File: config.mk
export PLATFORM = asap7
export DESIGN_NAME = mux_nway_arb
export DESIGN_NICKNAME = d
export VERILOG_FILES = /design/src/rtl/mux_nway_arb.sv
export SDC_FILE = /design/constraint.sdc
export NUM_CORES = 1
export LEC_CHECK = 0
export ABC_AREA = 1
export CORE_AREA = 1 1 11.8 20.1
export CORNER = BC
export CTS_CLUSTER_SIZE = 28
export DETAILED_ROUTE_END_ITERATION = 16
export DIE_AREA = 0 0 12.8 21.1
export DONT_BUFFER_PORTS = 1
export HOLD_SLACK_MARGIN = 5.0
export PLACE_DENSITY = 0.57
export SYNTH_ARGS = -nofsm -noshare
export SYNTH_HDL_FRONTEND = slang
export SYNTH_SLANG_ARGS = --single-unit
export TNS_END_PERCENT = 20
File: constraint.sdc
# times in ps, capacitances in fF
create_clock -name clk -period 420 [get_ports clk]
set_input_delay 63 -clock clk [delete_from_list [all_inputs] [get_ports clk]]
set_output_delay 63 -clock clk [all_outputs]
set_load 2 [all_outputs]
File: src/rtl/mux_nway_arb.sv
// Arbitrating N-way registered mux: round-robin or fixed-priority grant into a single output register.
// Latency 1 cycle; inputs stall (in_ready=0) only while the held word is not being drained.
module mux_nway_arb #(
  parameter int WIDTH = 16,
  parameter int N     = 8,
  parameter int MODE  = 0
) (
  input  logic                   clk,
  input  logic                   rst_n,
  input  logic [N*WIDTH-1:0]     in_data,
  input  logic [N-1:0]           in_valid,
  output logic [N-1:0]           in_ready,
  output logic [WIDTH-1:0]       out_data,
  output logic                   out_valid,
  input  logic                   out_ready,
  output logic [$clog2(N)-1:0]   out_sel
);

  localparam int SW = $clog2(N);
  localparam logic [SW:0]   NW   = (SW+1)'(N);
  localparam logic [SW-1:0] LAST = SW'(N-1);

  logic [SW-1:0]    ptr;
  logic [SW-1:0]    base;
  logic [SW-1:0]    off;
  logic [SW-1:0]    gidx;
  logic [SW-1:0]    ptr_nxt;
  logic [2*N-2:0]   dbl;
  logic [N-1:0]     rot;
  logic [SW:0]      sum;
  logic             found;
  logic             load;
  logic [WIDTH-1:0] gnt_dat;

  always_comb begin
    // No accepts while reset is asserted, so producers never see a lost handshake.
    load  = rst_n & (~out_valid | out_ready);
    base  = (MODE == 0) ? ptr : '0;
    // Doubled request vector: a single part-select rotates the search to start at base.
    dbl   = {in_valid[N-2:0], in_valid};
    rot   = dbl[base +: N];
    found = |in_valid;
    off   = '0;
    for (int i = N-1; i >= 0; i--) begin
      if (rot[i]) off = SW'(i);
    end
    sum = {1'b0, base} + {1'b0, off};
    if (sum >= NW) sum = sum - NW;
    gidx    = sum[SW-1:0];
    ptr_nxt = (gidx == LAST) ? '0 : gidx + SW'(1);
    gnt_dat = in_data[gidx*WIDTH +: WIDTH];
    in_ready = '0;
    if (load && found) in_ready[gidx] = 1'b1;
  end

  always_ff @(posedge clk or negedge rst_n) begin
    if (!rst_n) begin
      out_valid <= 1'b0;
      out_data  <= '0;
      out_sel   <= '0;
      ptr       <= '0;
    end else if (load) begin
      if (found) begin
        out_data  <= gnt_dat;
        out_sel   <= gidx;
        out_valid <= 1'b1;
        if (MODE == 0) ptr <= ptr_nxt;
      end else begin
        out_valid <= 1'b0;
      end
    end
  end

endmodule
==> summary.txt, run 1 <==
Worst setup path
  • Nature of the critical path startpoint: flip-flop
  • Crit Path Max Fanout: 9
  • Cell-by-cell trace of the critical path: BUFx10, INVx11, BUFx3, NAND2x1, AOI21x1, OAI21x1, NAND2x1, AND2x2, INVx1, OA21x2, FAx1, XOR2x2, NAND2x1, INVx1, NOR2x2, BUFx6f, AND3x4
  • Slowest cell delay on critical path: 48 ps
  • Number of buffer and inverter instances along the worst setup path: 6
  • Top delay family on crit path: simple AND/OR/NAND/NOR gates
  • Crit Path Category: reg -> out
  • WP depth: 17
  • Critical path required time: 357 ps
  • Cell repeated most along the worst path: NAND2x1
  • Cell type of the slowest stage on the worst timing path: DFFASRHQNx1
  • Register-to-Register Path Depth: 20
  • Crit path capture type: primary output
  • Endpoint arrival time on the critical path: 368 ps

Synth
  • Sequential area share after synthesis: 14.54%
  • Simple-gate portion of the synthesized area: 33.87%
  • Most used standard cell by instance count after synthesis: NAND2x1
  • Dominant combinational cell family by area after synthesis: compound AO/OA/AOI/OAI gates
  • Flip-flop and latch count after synthesis: 23
  • Fraction of post-synthesis cell area in the top cell type by area: 18.28%
  • Main area contributors after synthesis: AOI21x1 (18%), OAI21x1 (18%), NAND2x1 (15%)
  • Syn. warnings: 1
  • Share of the synthesized netlist area taken by xor and xnor gates: 0.5349%
  • Post-synthesis compound-gate area fraction: 37.56%
  • Count of mapped cells out of synthesis: 554
  • Area share of fa/ha/maj cells after synthesis: 0.3404%
  • Avg Synthesized Cell Area: 0.1082 µm²
  • Top cells by instance count after synthesis: NAND2x1 (103), AOI21x1 (94), OAI21x1 (90), INVx1 (89), NOR2x1 (55)
  • Synth async-reset ratio: 100.0%
  • Unique masters post-synth: 30
  • Post-synthesis instance area: 59.97 µm²
  • Primary flip-flop cell chosen by synthesis mapping: DFFASRHQNx1
  • Library cell occupying the most area in the post-synthesis netlist: AOI21x1

STA
  • Setup violators final: 8
  • Setup Total Neg Slack: -74.11 ps
  • Post-route fraction of the period consumed by the critical path: 102.7%
  • Setup repair after global routing missed its margin: yes
  • Fin Hold WS: 30.26 ps
  • Number of pins with negative max-slew slack in the final report: 0
  • Number of hold violations in the final report: 0
  • Final critical path time including I/O delays and setup: 431.4 ps
  • Max Clock Freq: 2.318 GHz
  • PnR worst setup slack: -11.42 ps
  • Measured slew at the worst slew-check pin: 97.44 ps
  • Fin Clk Skew: 2.305 ps
  • Worst slew margin relative to its limit: 69.55%

Worst hold path
  • Worst hold-check path type: in -> async

Floorplanning
  • Floorplan die area: 270.1 µm²
  • Vert. Die Dim: 21.10 µm
  • IO Count: 167
  • Num rows: 70
  • Effective utilization at floorplan: 29.53%
  • Die width: 12.80 µm
  • Placeable core region: 203.1 µm²

Cells and area
  • Antenna diodes: 0
  • Final nets: 729
  • Area growth syn-to-layout: 13.20%
  • Layout cell share with drive strength beyond 1: 15.65%

Route
  • DRT iter0 DRCs: 14
  • Number of nets with antenna violations after detailed routing: 0
  • DRT Pass-1 Iters: 3
  • Final routed DRC violation total: 0
  • DR vias: 4,632
  • Wire length after detailed routing: 1.647 mm
  • Vias per cell: 6.363
  • Routed length per placed instance: 2.262 µm

Global route
  • First-pass GRT wire length: 2.497 mm
  • All-Layer GR Usage: 7.378%
  • Vias in the first global route: 4,627
  • Maximum number of pins on one net before global-route repair: 34
  • Overflow left after global routing: 0

Clocking
  • H-tree depth reported by CTS: 1
  • Clk Tree Root Cell: BUFx4
  • Clock-pin slew on the worst setup and hold paths: 20 ps
  • Source-to-sink clock delay at the later pin of the worst-skew pair: 40 ps
  • Cts bufs inserted: 3
  • Number of sinks on the clock net: 23
  • Maximum root-to-sink buffer count: 2
  • CTS tree: done

Run status
  • Failing checks: negative setup slack
  • Status: complete, but fails checks

Place
  • Port Buffer Count: 0
  • Half-perimeter wire length of the detailed placement result: 1.405 mm
  • Final estimated routing congestion in global placement: 0.5613

Job
  • Max Cap Violations: 0
-- flip-flops by register name, indices dropped and copies added (netlist names) --
register   cells
out_sel        3
out_valid      1
out_data      16
base           3
-- timing repair --
item                                    in CTS  in global routing
endpoints found under the hold margin       23                  0
resized for setup                           20                 10
endpoints found under the setup margin       8                  8
setup buffers                               12                  7
pin swaps                                   13                 15
hold buffers                                 1                  0
gates cloned                                 0                  1
-- per-layer routing --
metal / track usage, % / wire [µm] / share of wire (%)
M7: 0 / 0 / 0
M6: 0 / 0 / 0
M5: 2.668 / 83 / 5.0
M4: 2.956 / 174 / 11
M3: 16.37 / 884 / 54
M2: 13.57 / 504 / 31
-- layout by cell type, fill, tap and decap left out, drive strengths merged --
| cell | instances |
|---|---|
| AND2 | 4 |
| AND3 | 11 |
| AO21 | 3 |
| AO221 | 1 |
| AOI21 | 94 |
| AOI22 | 1 |
| BUF | 47 |
| DFFASRHQN | 23 |
| FA | 1 |
| INV | 92 |
| NAND2 | 109 |
| NAND3 | 20 |
| NOR2 | 59 |
| NOR3 | 1 |
| OA21 | 5 |
| OAI21 | 90 |
| OR4 | 1 |
| OR5 | 1 |
| TIEHI | 23 |
| XOR2 | 2 |
-- through the flow --
stage               cell area (µm²)  setup slack (ps)  cells  utilization (%)
finish                        67.88            -11.42    728            33.42
global route                  67.88            -24.60    728            33.42
CTS                           66.44            -13.92    720            32.71
detailed placement            63.77             11.92    703            31.40
global placement              63.77             15.06    703            31.40
floorplan                     61.32            -23.15    576                -
-- final timing paths --
check                      startpoint     endpoint  slack, ps
setup / recovery              base[0]  in_ready[0]        -11
hold / removal                  rst_n  out_data[5]         30
setup reg to reg              base[0]  out_data[2]         27
hold reg to reg            out_sel[0]   out_sel[0]         40
max in group asynchronous       rst_n   out_sel[1]        366
min in group clk                rst_n    out_valid         33
-- area by class of cell --
class                           count  area [µm²]
Fill cell                        1059       135.2
Sequential cell                    23       8.719
Clock buffer                        4      0.3791
Multi-Input combinational cell    403       44.82
Tie cell                           23       1.006
Inverter                           91       4.228
Timing Repair inverter              1     0.08748
Tap cell                          140       4.082
Timing Repair Buffer               43       4.564
-- logic make-up (layout without fill, tap and decap cells) --
family	count (synthesis)	after routing
and+or+nand+nor	206	206
AOI/OAI and AO/OA	194	194
buffers and inverters	127	139
DFF	23	23
xor gates and xnor gates	2	2
adders and majority gates	1	1
other	1	23
Power of run 1 is left out: the tool's default activity adds up to more than one toggle a clock period on the data nets, which glitch-free logic cannot reach.
==> run 2: changes to the inputs <==
CORE_AREA = 1 1 9.4 15.8   (was 1 1 11.8 20.1)
DIE_AREA = 0 0 10.4 16.8   (was 0 0 12.8 21.1)
PLACE_DENSITY = 0.79   (was 0.57)
==> run 2 against run 1 <==
  * The run still ends with negative setup slack unresolved
  * Sequential share of layout area grew 0.40 points
  * Clock-buffer cell count decreased by 1
  * Critical endpoint is now in_ready[2]
  * Wire length shrank 8.7%
  * Global-route usage up 3.0 points
  * Via count is 2.9% higher
==> summary.txt, run 2 (same netlist as run 1, synthesis figures left out) <==
Route
  • Number of nets with antenna violations after detailed routing: 0 (unchanged)
  • DRT iter0 DRCs: 67 (was 14)
  • Final routed DRC violation total: 0 (unchanged)
  • DRT Pass-1 Iters: 4 (was 3)
  • DR vias: 4,765 (was 4,632)
  • Wire length after detailed routing: 1.503 mm (was 1.647 mm)
  • Vias per cell: 6.966 (was 6.363)
  • Routed length per placed instance: 2.197 µm (was 2.262 µm)

Worst setup path
  • Crit path capture type: primary output (unchanged)
  • Nature of the critical path startpoint: flip-flop (unchanged)
  • Crit Path Max Fanout: 18 (was 9)
  • Crit Path Category: reg -> out (unchanged)
  • Critical path required time: 357 ps (about the same)
  • Endpoint arrival time on the critical path: 370 ps (was 368 ps)

Clocking
  • Clk Tree Root Cell: BUFx4 (unchanged)
  • Clock-pin slew on the worst setup and hold paths: 19 ps (was 20 ps)
  • CTS tree: done (unchanged)
  • Source-to-sink clock delay at the later pin of the worst-skew pair: 41 ps (was 40 ps)
  • H-tree depth reported by CTS: 1 (unchanged)
  • Cts bufs inserted: 3 (unchanged)
  • Number of sinks on the clock net: 23 (unchanged)
  • Maximum root-to-sink buffer count: 2 (unchanged)

Cells and area
  • Final non-filler cell area: 65.83 µm² (was 67.88 µm²)
  • Leading cell types in the layout, fill and taps excluded: AOI21x1 (94), NAND2x1 (92), OAI21x1 (90) (was NAND2x1 (94), AOI21x1 (94), OAI21x1 (90))
  • Final nets: 717 (was 729)
  • Most common cell after layout, fill and taps aside: AOI21x1
  • Flip-flop count of the largest register, all copies and words added: 16 (unchanged)
  • Layout cell share with drive strength beyond 1: 15.10% (was 15.65%)
  • Largest register by flop count: out_data (unchanged)
  • Antenna diodes: 0 (unchanged)
  • Area growth syn-to-layout: 9.773% (was 13.20%)

STA
  • Number of hold violations in the final report: 0 (unchanged)
  • Final critical path time including I/O delays and setup: 433.3 ps (was 431.4 ps)
  • Max Clock Freq: 2.308 GHz (was 2.318 GHz)
  • Number of pins with negative max-slew slack in the final report: 0 (unchanged)
  • PnR worst setup slack: -13.28 ps (was -11.42 ps)
  • Post-route fraction of the period consumed by the critical path: 103.2% (was 102.7%)
  • Fin Clk Skew: 2.578 ps (was 2.305 ps)
  • Setup repair after global routing missed its margin: yes (unchanged)
  • Setup violators final: 7 (was 8)
  • Worst slew margin relative to its limit: 64.23% (was 69.55%)
  • Setup Total Neg Slack: -52.98 ps (was -74.11 ps)
  • Measured slew at the worst slew-check pin: 114.5 ps (was 97.44 ps)

Global route
  • Maximum number of pins on one net before global-route repair: 62 (was 34)
  • GR M3 Demand/Resource: 24.51% (was 16.37%)
  • Overflow left after global routing: 0 (unchanged)
  • M2 Usage GRT: 17.17% (was 13.57%)
  • Vias in the first global route: 4,824 (was 4,627)
  • All-Layer GR Usage: 10.40% (was 7.378%)
  • First-pass GRT wire length: 2.340 mm (was 2.497 mm)
  • Global route hottest layer: M3 (unchanged)
  • M4 GRT Util: 4.090% (was 2.956%)

Place
  • Half-perimeter wire length of the detailed placement result: 1.245 mm (was 1.405 mm)
  • Port Buffer Count: 0 (unchanged)
  • Final estimated routing congestion in global placement: 0.6291 (was 0.5613)
  • Total placed instance area: 62.02 µm² (was 63.77 µm²)

Run status
  • Status: complete, but fails checks (unchanged)
  • Failing checks: negative setup slack (unchanged)

Floorplanning
  • Placeable core region: 122.0 µm² (was 203.1 µm²)
  • Num rows: 54 (was 70)
  • IO Count: 167 (unchanged)
  • Effective utilization at floorplan: 49.14% (was 29.53%)
  • Floorplan die area: 174.7 µm² (was 270.1 µm²)
  • Vert. Die Dim: 16.80 µm (was 21.10 µm)
  • Die width: 10.40 µm (was 12.80 µm)

Worst hold path
  • Worst hold-check path type: in -> async (unchanged)

Job
  • Max Cap Violations: 0 (unchanged)
[run 2: cell types whose count changed in the layout (fill, tap and decap cells not counted), sizes merged]
cell | before | now
BUF | 47 | 35
[run 2: through the flow]
| step | setup slack, ps | instances | utilization, % | hold slack (ps) |
|---|---|---|---|---|
| after global routing | -22.19 | 684 | 53.94 | 30.26 |
| after detailed placement | -0.07724 | 663 | 50.82 | 40.36 |
| after CTS | -5.333 | 684 | 53.55 | 30.31 |
| after global placement | 9.393 | 663 | 50.82 | 39.98 |
| after floorplan | -23.15 | 576 | - | 38.29 |
| final | -13.28 | 684 | 53.94 | 30.32 |
[run 2: layer usage]
metal  wire [µm]  part of all wire [%]
M3           825                    55
M2           415                    28
M5           103                   6.9
M4           159                    11
M6             0                     0
M7             0                     0
[run 2: final cells by class]
class	count	area (µm²)
tap	108	3.149
clock inverter	1	0.08748
fill	630	56.21
multi-input combinational	403	44.91
sequential	23	8.719
timing repair buffer	32	3.397
inverter	91	4.257
tie	23	1.006
clock buffer	3	0.3062
[run 2: worst max-delay path: stages (launching register included)]
cell and delay [ps]:
DFFASRHQNx1 44, BUFx10 22, INVx11 11, NAND2x2 14, AND3x4 24, NOR2x2 8
NAND2x1 12, BUFx3 19, NAND2x2 8, AND3x1 13, OA21x2 20, FAx1 18
XOR2x2 33, NAND2x1 9, INVx2 8, NOR2x2 16, BUFx3 19, AND3x4 21
[run 2: final timing paths]
| path | slack (ps) | end | depth (start not counted) | from |
|---|---|---|---|---|
| setup / recovery | -13 | in_ready[2] | 17 | base[0] |
| hold / removal | 30 | out_data[4] | 1 | rst_n |
| setup reg to reg | 18 | out_data[2] | 19 | base[0] |
| hold reg to reg | 40 | out_sel[0] | 1 | out_sel[0] |
| max in group asynchronous | 370 | base[1] | 1 | rst_n |
| min in group clk | 32 | out_valid | 2 | rst_n |
[run 2: timing repair]
action,4_1_cts,5_1_grt
setup endpoints to repair,10,8
hold buffers,1,0
pin swaps,17,3
resized for setup,27,12
setup buffers,16,0
endpoints found under the hold margin,23,0
Power of run 2 is left out for the same reason.
==> run 3: changes to the inputs <==
CELL_PAD_IN_SITES_DETAIL_PLACEMENT = 1   (was default)
CELL_PAD_IN_SITES_GLOBAL_PLACEMENT = 1   (was default)
CORE_AREA = 1 1 10.1 17   (was 1 1 9.4 15.8)
DIE_AREA = 0 0 11.1 18   (was 0 0 10.4 16.8)
PLACE_DENSITY = 0.88   (was 0.79)
SLEW_MARGIN = 0   (was default)
==> run 3 against run 2 <==
  * The flow still finishes with violations (negative setup slack)
  * Fmax increased by 1.4%
  * Utilization decreased by 7.2 points
  * Global-route usage decreased by 0.23 points
  * First-iteration DRC count decreased by 22%
  * Critical path depth unchanged
  * Largest cell class unchanged
  * Sequential share of layout area decreased by 0.12 points
  * Via count decreased by 1.1%
  * Clock skew decreased by 0.45 ps
  * Non-clock buffer count increased by 5
  * Cell area increased by 0.91%
  * Clock-buffer cell count unchanged
  * Sequential cell count unchanged
  * Critical path type unchanged
==> summary.txt, run 3 (same netlist as run 1, synthesis figures left out) <==
Worst setup path
  • Crit path capture type: primary output (unchanged)
  • Slowest cell delay on critical path: 48 ps (was 44 ps)
  • Cell type of the slowest stage on the worst timing path: DFFASRHQNx1 (unchanged)
  • Crit Path Max Fanout: 6 (was 18)
  • Crit Path Category: reg -> out (unchanged)
  • Nature of the critical path startpoint: flip-flop (unchanged)
  • Cell-by-cell trace of the critical path: BUFx6f, BUFx12f, NAND2x2, AOI21x1, NOR2x1, NAND2x1, AND2x2, OAI21x1, AOI21x1, NOR3x1, FAx1, XOR2x2, NAND2x1, INVx2, NOR2x2, INVx2, AND3x4 (was BUFx10, INVx11, NAND2x2, AND3x4, NOR2x2, NAND2x1, BUFx3, NAND2x2, AND3x1, OA21x2, FAx1, XOR2x2, NAND2x1, INVx2, NOR2x2, BUFx3, AND3x4)
  • Critical path required time: 357 ps (about the same)
  • Slack of the worst reg-to-reg path: 14 ps (was 18 ps)
  • Endpoint arrival time on the critical path: 364 ps (was 370 ps)

Route
  • Number of nets with antenna violations after detailed routing: 0 (unchanged)
  • Wire length after detailed routing: 1.682 mm (was 1.503 mm)
  • Final routed DRC violation total: 0 (unchanged)
  • DR vias: 4,712 (was 4,765)
  • Total M3 wirelength after detailed routing: 934 µm (was 825 µm)
  • DRT iter0 DRCs: 52 (was 67)
  • Routed length per placed instance: 2.410 µm (was 2.197 µm)
  • Vias per cell: 6.751 (was 6.966)
  • M2 wire length: 462 µm (was 415 µm)
  • Total length of routed M4 wires: 175 µm (was 159 µm)
  • DRT Pass-1 Iters: 3 (was 4)

Clocking
  • Source-to-sink clock delay at the later pin of the worst-skew pair: 41 ps (about the same)
  • Number of sinks on the clock net: 23 (unchanged)
  • Cts bufs inserted: 3 (unchanged)
  • Clk Tree Root Cell: BUFx4 (unchanged)
  • Maximum root-to-sink buffer count: 2 (unchanged)
  • Clock-pin slew on the worst setup and hold paths: 21 ps (was 19 ps)
  • CTS tree: done (unchanged)
  • H-tree depth reported by CTS: 1 (unchanged)

STA
  • Measured slew at the worst slew-check pin: 92.47 ps (was 114.5 ps)
  • Setup violators final: 6 (was 7)
  • Setup repair after global routing missed its margin: yes (unchanged)
  • Post-route fraction of the period consumed by the critical path: 101.7% (was 103.2%)
  • Worst slew margin relative to its limit: 71.10% (was 64.23%)
  • Max Clock Freq: 2.341 GHz (was 2.308 GHz)
  • Final critical path time including I/O delays and setup: 427.1 ps (was 433.3 ps)
  • Number of hold violations in the final report: 0 (unchanged)
  • Number of pins with negative max-slew slack in the final report: 0 (unchanged)
  • Fin Hold WS: 28.53 ps (was 30.32 ps)
  • Setup Total Neg Slack: -26.93 ps (was -52.98 ps)
  • PnR worst setup slack: -7.133 ps (was -13.28 ps)
  • Fin Clk Skew: 2.128 ps (was 2.578 ps)

Floorplanning
  • Placeable core region: 142.1 µm² (was 122.0 µm²)
  • Die width: 11.10 µm (was 10.40 µm)
  • Floorplan die area: 199.8 µm² (was 174.7 µm²)
  • Vert. Die Dim: 18 µm (was 16.80 µm)
  • Effective utilization at floorplan: 42.21% (was 49.14%)
  • IO Count: 167 (unchanged)
  • Num rows: 58 (was 54)

Global route
  • Vias in the first global route: 4,971 (was 4,824)
  • Maximum number of pins on one net before global-route repair: 39 (was 62)
  • First-pass GRT wire length: 2.562 mm (was 2.340 mm)
  • All-Layer GR Usage: 10.17% (was 10.40%)
  • Overflow left after global routing: 0 (unchanged)

Run status
  • Failing checks: negative setup slack (unchanged)
  • Status: complete, but fails checks (unchanged)

Cells and area
  • Multi-input gate area: 44.70 µm² (was 44.91 µm²)
  • Area growth syn-to-layout: 10.77% (was 9.773%)
  • Largest register by flop count: out_data (unchanged)
  • FF+latch area: 8.719 µm² (unchanged)
  • Final core utilization: 46.76% (was 53.94%)
  • Antenna diodes: 0 (unchanged)
  • Layout cell share with drive strength beyond 1: 14.95% (was 15.10%)
  • Final nets: 723 (was 717)
  • Flip-flop count of the largest register, all copies and words added: 16 (unchanged)
  • Leading cell types in the layout, fill and taps excluded: AOI21x1 (94), NAND2x1 (93), OAI21x1 (90) (was AOI21x1 (94), NAND2x1 (92), OAI21x1 (90))
  • Fill cell instance count of the final layout: 1,050 (was 630)
  • Most common cell after layout, fill and taps aside: AOI21x1 (unchanged)

Place
  • Final estimated routing congestion in global placement: 0.5746 (was 0.6291)
  • Pre-CTS setup slack: -13.16 ps (was -0.07724 ps)
  • Half-perimeter wire length of the detailed placement result: 1.389 mm (was 1.245 mm)
  • Port Buffer Count: 0 (unchanged)

Worst hold path
  • Worst hold-check path type: in -> async (unchanged)

Job
  • Max Cap Violations: 0 (unchanged)
## run 3: changes by cell type in the layout (fill, tap and decap cells not counted), sizes merged
| cell | previous run | this run |
|---|---|---|
| INV | 92 | 93 |
| BUF | 35 | 40 |
## run 3: timing repair
item	CTS	global route
hold endpoints to repair	23	0
setup buffers	11	5
resized for setup	18	11
gates cloned	1	1
pin swaps	10	18
hold buffers	1	0
endpoints found under the setup margin	20	9
## run 3: path summary, 6_finish.rpt
| check | from | cells past startpoint | to |
|---|---|---|---|
| worst max-delay path | base[0] | 17 | in_ready[6] |
| worst min-delay path | rst_n | 1 | out_data[4] |
| worst max register to register | base[0] | 19 | out_data[0] |
| worst min register to register | out_sel[0] | 1 | out_sel[0] |
| max in group asynchronous | rst_n | 1 | base[1] |
| min in group clk | rst_n | 2 | out_valid |
## run 3: final cells by class
| cell class | count | area share (%) |
|---|---|---|
| Tie cell | 23 | 1.514 |
| Timing Repair Buffer | 37 | 5.860 |
| Tap cell | 116 | 5.092 |
| Sequential cell | 23 | 13.13 |
| Clock inverter | 1 | 0.1317 |
| Multi-Input combinational cell | 403 | 67.30 |
| Clock buffer | 3 | 0.4609 |
| Inverter | 91 | 6.387 |
| Timing Repair inverter | 1 | 0.1317 |
## run 3: stage by stage
| stage | instance area (µm²) | cells |
|---|---|---|
| global placement | 62.75 | 676 |
| CTS | 65.22 | 692 |
| detailed placement | 62.75 | 676 |
| global route | 66.43 | 698 |
| finish | 66.43 | 698 |
| floorplan | 61.32 | 576 |
## run 3: routing by layer
| layer | part of all wire [%] | global-route usage, % | vias up |
|---|---|---|---|
| M1 | - | - | 1797 |
| M2 | 27 | 16.69 | 2516 |
| M3 | 56 | 23.74 | 304 |
| M4 | 10 | 4.486 | 95 |
| M5 | 6.5 | 4.141 | 0 |
| M6 | 0 | 0 | 0 |
| M7 | 0 | 0 | - |
## run 3: critical path: cells and delay by family, from the launching register on
kind	cells	cell delay (ps)
compound gates	3	37
xor+xnor	1	32
fa+ha+maj	1	20
buf+inv	4	61
flops	1	48
simple gates	8	118
Power of run 3 is left out for the same reason.
